===== src/rtl/burst_sram_ctrl.sv =====
// burst_sram_ctrl: sequences one burst command into one SRAM access per beat.
// Latency: accept in cycle 0, first SRAM access in cycle 1; an N-beat read returns rvalid in cycles 2..N+1, with done in cycle N+1.
// Backpressure: req_ready only while idle; wvalid low stalls a write burst; read data has no backpressure.
// Ports: clk/rst (sync, active-high), req_* command channel, wdata/wvalid/wready write stream,
//        rdata/rvalid read stream, sram_* single-port SRAM side, busy/done/err status.
// Option: define BURST_STRIDE_EN for a strided burst (address step STRIDE_LEN); otherwise the step is 1.
module burst_sram_ctrl #(
    parameter int ADDR_WIDTH = 10,
    parameter int DATA_WIDTH = 8,
    parameter int BURST_LEN  = 15,
    parameter int STRIDE_LEN = 8,
    localparam int LEN_W     = $clog2(BURST_LEN + 1)
) (
    input  logic                  clk,
    input  logic                  rst,
    input  logic                  req_valid,
    output logic                  req_ready,
    input  logic                  req_write,
    input  logic [ADDR_WIDTH-1:0] req_addr,
    input  logic [LEN_W-1:0]      req_len,
    input  logic [DATA_WIDTH-1:0] wdata,
    input  logic                  wvalid,
    output logic                  wready,
    output logic [DATA_WIDTH-1:0] rdata,
    output logic                  rvalid,
    output logic                  sram_en,
    output logic                  sram_we,
    output logic [ADDR_WIDTH-1:0] sram_addr,
    output logic [DATA_WIDTH-1:0] sram_wdata,
    input  logic [DATA_WIDTH-1:0] sram_rdata,
    output logic                  busy,
    output logic                  done,
    output logic                  err
);

    // Reject nonsensical parameter sets at elaboration rather than in silicon.
    if (BURST_LEN < 1 || STRIDE_LEN < 1) begin : g_bad_param
        $error("burst_sram_ctrl: BURST_LEN and STRIDE_LEN must be at least 1");
    end

`ifdef BURST_STRIDE_EN
    localparam logic [ADDR_WIDTH-1:0] STEP = ADDR_WIDTH'(STRIDE_LEN);
`else
    localparam logic [ADDR_WIDTH-1:0] STEP = ADDR_WIDTH'(1);
`endif

    // RD issues beats 1..N-1; RD_LAST issues the final access so that the
    // last rvalid lands in the DONE cycle.
    typedef enum logic [2:0] {
        S_IDLE,
        S_WR,
        S_RD,
        S_RD_LAST,
        S_DONE
    } state_t;

    state_t                state_q, state_d;
    logic [ADDR_WIDTH-1:0] ptr_q, ptr_d;
    logic [LEN_W-1:0]      cnt_q, cnt_d;
    logic                  err_q, err_d;
    logic                  rvalid_q, rvalid_d;
    logic                  len_ok;

    assign len_ok = (req_len != '0) && (int'(req_len) <= BURST_LEN);

    always_comb begin
        state_d    = state_q;
        ptr_d      = ptr_q;
        cnt_d      = cnt_q;
        err_d      = 1'b0;
        req_ready  = 1'b0;
        wready     = 1'b0;
        sram_en    = 1'b0;
        sram_we    = 1'b0;
        sram_wdata = '0;
        done       = 1'b0;

        case (state_q)
            S_IDLE: begin
                req_ready = !rst;
                if (req_valid) begin
                    if (!len_ok) begin
                        err_d = 1'b1;
                    end else begin
                        ptr_d = req_addr;
                        cnt_d = req_len;
                        if (req_write)
                            state_d = S_WR;
                        else if (req_len == LEN_W'(1))
                            state_d = S_RD_LAST;
                        else
                            state_d = S_RD;
                    end
                end
            end
            S_WR: begin
                wready     = 1'b1;
                sram_en    = wvalid;
                sram_we    = wvalid;
                sram_wdata = wdata;
                if (wvalid) begin
                    ptr_d = ptr_q + STEP;
                    cnt_d = cnt_q - LEN_W'(1);
                    if (cnt_q == LEN_W'(1))
                        state_d = S_DONE;
                end
            end
            S_RD: begin
                sram_en = 1'b1;
                ptr_d   = ptr_q + STEP;
                cnt_d   = cnt_q - LEN_W'(1);
                if (cnt_q == LEN_W'(2))
                    state_d = S_RD_LAST;
            end
            S_RD_LAST: begin
                sram_en = 1'b1;
                ptr_d   = ptr_q + STEP;
                cnt_d   = cnt_q - LEN_W'(1);
                state_d = S_DONE;
            end
            S_DONE: begin
                done    = 1'b1;
                state_d = S_IDLE;
            end
            default: state_d = S_IDLE;
        endcase
    end

    // A read access in this cycle yields valid SRAM data in the next one.
    assign rvalid_d = (state_q == S_RD) || (state_q == S_RD_LAST);

    always_ff @(posedge clk) begin
        if (rst) begin
            state_q  <= S_IDLE;
            ptr_q    <= '0;
            cnt_q    <= '0;
            err_q    <= 1'b0;
            rvalid_q <= 1'b0;
        end else begin
            state_q  <= state_d;
            ptr_q    <= ptr_d;
            cnt_q    <= cnt_d;
            err_q    <= err_d;
            rvalid_q <= rvalid_d;
        end
    end

    assign sram_addr = ptr_q;
    assign rvalid    = rvalid_q;
    assign rdata     = rvalid_q ? sram_rdata : '0;
    assign busy      = (state_q != S_IDLE);
    assign err       = err_q;

endmodule

===== config.mk =====
export PLATFORM = ihp-sg13g2
export DESIGN_NAME = burst_sram_ctrl
export DESIGN_NICKNAME = d
export VERILOG_FILES = /design/src/rtl/burst_sram_ctrl.sv
export SDC_FILE = /design/constraint.sdc
export NUM_CORES = 1
export LEC_CHECK = 0
export BUFFER_PORTS_ARGS = -buffer_cell sg13g2_buf_2
export CORE_MARGIN = 18
export CORE_UTILIZATION = 46
export DETAILED_ROUTE_END_ITERATION = 7
export PLACE_DENSITY = 0.86
export SYNTH_ARGS = -nofsm -noshare
export SYNTH_HDL_FRONTEND = slang
export SYNTH_SLANG_ARGS = --single-unit

===== constraint.sdc =====
create_clock -name clk -period 1 [get_ports clk]
set_clock_uncertainty 0.1 [all_clocks]
set_input_delay 0.2 -clock clk [delete_from_list [all_inputs] [get_ports clk]]
set_output_delay 0.2 -clock clk [all_outputs]
set_load 0.01 [all_outputs]

==> results of run 1 <==
## path summary, 6_finish.rpt
kind	startpoint	cells past startpoint	to	slack (ps)
setup / recovery	state_q[0]$_SDFFE_PP0P_	6	sram_addr[8]$_SDFFE_PP0P_	-240
hold reg to reg	cnt_q[3]$_SDFFE_PP0P_	2	cnt_q[3]$_SDFFE_PP0P_	210
hold / removal	req_valid	2	err$_SDFF_PP0_	80
setup reg to reg	state_q[0]$_SDFFE_PP0P_	6	sram_addr[8]$_SDFFE_PP0P_	-240
## power by group through the flow
stage | logic (mW) | clock network (mW) | registers, mW
2_1_floorplan | 0.629 | 0 | 1.31
6_report | 1.26 | 0.403 | 1.28
4_1_cts | 1.21 | 0.411 | 1.28
5_1_grt | 1.37 | 0.445 | 1.30
3_5_place_dp | 1.04 | 0 | 1.30
3_3_place_gp | 1.02 | 0 | 1.29
## stage by stage
stage | cell area (um2) | utilization
6_report | 4270 | 0.735
5_1_grt | 4270 | 0.735
4_1_cts | 4190 | 0.722
3_5_place_dp | 3880 | 0.669
3_3_place_gp | 3880 | 0.669
2_1_floorplan | 2950 | -
## layout make-up
cell class	instances	area, um2
Clock inverter	1	5.44
Clock buffer	7	87.1
Tie cell	19	138
Fill cell	271	1540
Sequential cell	19	949
Inverter	10	68.9
Multi-Input combinational cell	157	1680
Timing Repair Buffer	138	1340
## state kept, by name, summed over array words and instances, names as in the netlist
register and cells:
state_q 3, cnt_q 4, sram_addr 10, rvalid 1
err 1
## cell families (layout without fill, tap and decap cells)
logic type,after synthesis,count (layout),share of synthesized area
buffers and inverters,24,156,0.0691
other,1,19,0.00263
multiplexers,6,6,0.0402
flip-flops,19,19,0.338
AO/OA/AOI/OAI,40,40,0.163
AND/OR/NAND/NOR,111,111,0.387
## per-layer routing
metal   part of all wire  routed length [um]  vias up
Metal1                 -                   -     1020
Metal2              0.54                4280      852
Metal3              0.41                3260       80
Metal4             0.050                 397        0
Metal5                 0                   0        -
## synthesized netlist by cell type, drive strengths merged
cell,instances,area [um2]
a221oi,11,160
or2,2,18.1
buf,14,134
a22oi,3,32.5
or3,2,25.4
dfrbpq,19,931
and2,19,172
a21o,6,76.2
nand3b,4,50.8
nand4,7,76.2
nand2,19,138
inv,10,56.2
nor3,11,114
a21oi,6,54.4
nand2b,6,54.4
or4,7,102
o21ai,14,127
nor2,9,65.3
mux2,6,111
tiehi,1,7.26
nand3,11,99.8
and3,2,25.4
nor4,3,43.5
nor2b,9,81.6
## repair_timing
action | in CTS | in global routing
hold buffers | 0 | 0
pin swaps | 22 | 13
resized for setup | 29 | 10
setup buffers | 13 | 4
setup endpoints to repair | 35 | 37
==> results.toml, run 1 <==
[floorplan]
core_area_mm2 = 0.00581
die_h_um = 113
io_pins = 69
rows = 20
die_area_mm2 = 0.0129
start_util = 0.475
die_w_um = 113
num_tap_cells = 0

[setup_path]
end_kind = "register"
cp-start-kind = "register"
cp_cell_sequence = "buf_2 -> nand2b_1 -> o21ai_1 -> buf_2 -> nand3_1 -> a21o_1"
cp_data_required_time_ps = 980
arrival_ps = 1220
critPathSlowestCell = "o21ai_1"
cp_max_fo = 6
critPathKind = "reg -> reg"
path_buf_inv = 2
crit_path_frequent_cell = "buf_2"
critPathMaxStageDelay_ps = 230
crit_family = "compound AO/OA/AOI/OAI gates"

[detailed_routing]
drt_iter0_markers = 194
via_per_inst = 5.56
drt-pass1-iter-count = 4
wl_um = 7930
avgRoutedWirePerCell_um = 22.6
drc = 0
ant_nets = 0
via_count = 1952

[place]
post-place-cells = 331
portBuffers = 68
place_congestion = 0.497
pre_cts_ws_ps = -192
dpl.hpwl_um = 6220

[timing]
worstMarginPinSlew_ps = 247
setup_viol = 30
max_slew_margin = 0.902
final-hold-violation-count = 0
drv_fanout = 0
finalCritPeriodShare = 1.24
rsz0062_at_grt = "yes"
finalSetupTns_ps = -5450
fin_crit_ps = 1240
drv_slew = 0
setup_ws_ps = -237
fin_hold_ws_ps = 76.2
fmax_mhz = 809

[global_route]
grt_max_degree = 9
grtUsageTotal = 0.0841
grt_first_pass_wirelength_um = 12000
antenna_found_initial = 0
metal4_usage = 0
grt_overflow_total = 0
grt_pass1_vias = 1907
top_usage_layer = "Metal2"
metal3_usage = 0.122
grtUsagemetal2 = 0.228

[final_layout]
drive_gt1_frac = 0.365
final_cell_mix = "81 x buf_2, 44 x buf_1, 19 x and2_1, 19 x tiehi, 18 x nand2_1"
syn2layout_area_growth_pct = 54.8
fin_nets = 385
layout.cells.non_filler = 351
layout_commonest_cell = "buf_2"
antenna_cells = 0

[min_path]
hold_class = "in -> reg"

[power]
pwr-share-clk = 0.137
p_leak_nw = 129
seqPwrFrac = 0.436
power_density_mw_per_mm2 = 691
p_total_mw = 2.95
netSwitchingFraction = 0.296
p_sw_mw = 0.873
pwr-share-comb = 0.427
peakVddDrop_mv = 9.03
p_int_mw = 2.07

[cts]
clockBufferDepth = 2
clk_latency_ps = 190
cts_tree = "done"
path_clk_slew_ps = 40
cts_buffers = 5
htreeDepth = 2
cts_sinks = 19
clock-root-buffer = "buf_4"

[synthesis]
syn_inst = 201
syn_area_mm2 = 0.00276
ys_seq_area_frac = 0.338
yosys_warnings = 1
synth.distinct_cells = 30
ys_seq_elements = 19
synth.avg_cell_area_um2 = 13.7

[run_status]
violations = "negative setup slack"
outcome = "finished with violations"

[flow_run]
cap_violations = 0
Note: power is estimated with default switching activity, not from simulation.
==> inputs of run 2 (changes only) <==
HOLD_SLACK_MARGIN = 0.12   (was not set)
PLACE_DENSITY = 0.78   (was 0.86)
==> run 2 against run 1 <==
Net effect: the flow still finishes with violations (negative setup slack); first-iteration DRC count is 20% lower; count of clock-buffer cells in the layout unchanged; worst setup slack lost 51 ps; critical path depth is the same; largest cell class unchanged; largest power group is now combinational cells.
==> results.toml, run 2 (synthesis gave the netlist of run 1 again) <==
[run_status]
outcome = "finished with violations"
violations = "negative setup slack"

[setup_path]
path_buf_inv = 4
critPathKind = "reg -> out"
end_kind = "output pin"
crit_path_frequent_cell = "buf_2"
reg2regPathDepth = 8
reg2reg_from = "state_q[0]$_SDFFE_PP0P_"
arrival_ps = 990
crit_family = "buffers and inverters"
cp_cell_sequence = "buf_8 -> inv_8 -> nor3_2 -> buf_2 -> and2_1 -> buf_2"
crit_start = "state_q[0]$_SDFFE_PP0P_"
path_depth = 6
cp_max_fo = 5
critPathSlowestCell = "dfrbpq_2"
cp-start-kind = "register"
cp_data_required_time_ps = 700
critPathMaxStageDelay_ps = 230

[global_route]
grt_max_degree = 9
grt_first_pass_wirelength_um = 13600
antenna_found_initial = 0
grt_overflow_total = 0
grtUsageTotal = 0.0960
grt_pass1_vias = 2105

[final_layout]
drive_gt1_frac = 0.382
final_cell_mix = "91 x buf_2, 53 x buf_1, 19 x and2_1, 19 x tiehi, 18 x nand2_1"
fin_nets = 408
layout.cells.non_filler = 374
antenna_cells = 0
largest_register_ffs = 10
layout_commonest_cell = "buf_2"
syn2layout_area_growth_pct = 64.1

[power]
power_density_mw_per_mm2 = 688
p_total_mw = 3.11
pwr-share-clk = 0.131
peakVddDrop_mv = 9.33
p_int_mw = 2.16
pwr-share-comb = 0.455
p_sw_mw = 0.948
p_leak_nw = 120
netSwitchingFraction = 0.305
seqPwrFrac = 0.414

[timing]
fin_crit_ps = 1290
setup_ws_ps = -288
final-hold-violation-count = 0
max_slew_margin = 0.915
setup_viol = 31
finalCritPeriodShare = 1.29
worstMarginPinSlew_ps = 213
fmax_mhz = 777
rsz0062_at_grt = "yes"
drv_fanout = 0
drv_slew = 0

[detailed_routing]
via_count = 2209
wl_um = 9210
drc = 0
drt-pass1-iter-count = 4
avgRoutedWirePerCell_um = 24.6
drt_iter0_markers = 156
ant_nets = 0
via_per_inst = 5.91

[floorplan]
num_tap_cells = 0
die_area_mm2 = 0.0129
die_w_um = 113
die_h_um = 113
rows = 20
start_util = 0.475
core_area_mm2 = 0.00581
io_pins = 69

[cts]
path_clk_slew_ps = 50
clk_latency_ps = 190
clockBufferDepth = 2
clock-root-buffer = "buf_4"
cts_tree = "done"
cts_sinks = 19
htreeDepth = 2
cts_buffers = 5

[place]
post-place-cells = 338
dpl.hpwl_um = 6410
portBuffers = 68
place_congestion = 0.491

[min_path]
hp-start = "req_write"
holdPathStages = 3
hold_class = "in -> reg"

[flow_run]
cap_violations = 0
[run 2: changes by cell type in the layout (fill, tap and decap cells not counted), sizes merged]
cell,before,now
dlygate4sd3,0,2
buf,145,166
[run 2: power by group through the flow]
stage	Sequential [mW]	Combinational, mW	Clock [mW]
floorplan	1.31	0.629	0
global placement	1.29	1.04	0
detailed placement	1.29	1.06	0
CTS	1.28	1.31	0.405
global route	1.30	1.53	0.455
finish	1.29	1.42	0.407
[run 2: layout make-up]
cell class,count,area [um2]
multi-input combinational,157,1670
timing repair buffer,161,1590
fill,253,1280
sequential,19,954
tie,19,138
clock buffer,7,87.1
inverter,10,72.6
clock inverter,1,5.44
[run 2: metal layers]
metal / global-route usage / vias up / wire (um)
Metal5: 0 / - / 1
Metal2: 0.253 / 1008 / 4710
Metal1: - / 1063 / -
Metal3: 0.134 / 136 / 3520
Metal4: 0.0136 / 2 / 975
[run 2: worst min-delay path, delay by kind of cell]
| kind | cells | cell delay, ps |
|---|---|---|
| and+or+nand+nor | 1 | 80 |
| buffers and inverters | 1 | 60 |
| AOI/OAI and AO/OA | 1 | 60 |
[run 2: path summary, 6_finish.rpt]
kind | endpoint | slack (ps)
setup / recovery | sram_wdata[5] | -290
hold reg to reg | cnt_q[3]$_SDFFE_PP0P_ | 200
hold / removal | state_q[1]$_SDFFE_PP0P_ | 140
setup reg to reg | sram_addr[3]$_SDFFE_PP0P_ | -250
[run 2: what timing repair did]
item,CTS,global route
endpoints found under the setup margin,36,38
hold buffers,2,0
hold endpoints to repair,2,0
gates resized for setup,32,17
setup buffers,26,7
pin swaps,33,20
[run 2: stage by stage]
step	instance area (um2)	TNS (ps)	hold slack, ps	utilization	setup WS [ps]
6_report	4520	-6470	144	0.779	-288
5_1_grt	4520	-8760	133	0.779	-353
4_1_cts	4440	-5060	140	0.765	-241
3_5_place_dp	3940	-3520	201	0.679	-222
3_3_place_gp	3940	-3160	203	0.679	-181
2_1_floorplan	2950	-210	180	-	-46.1
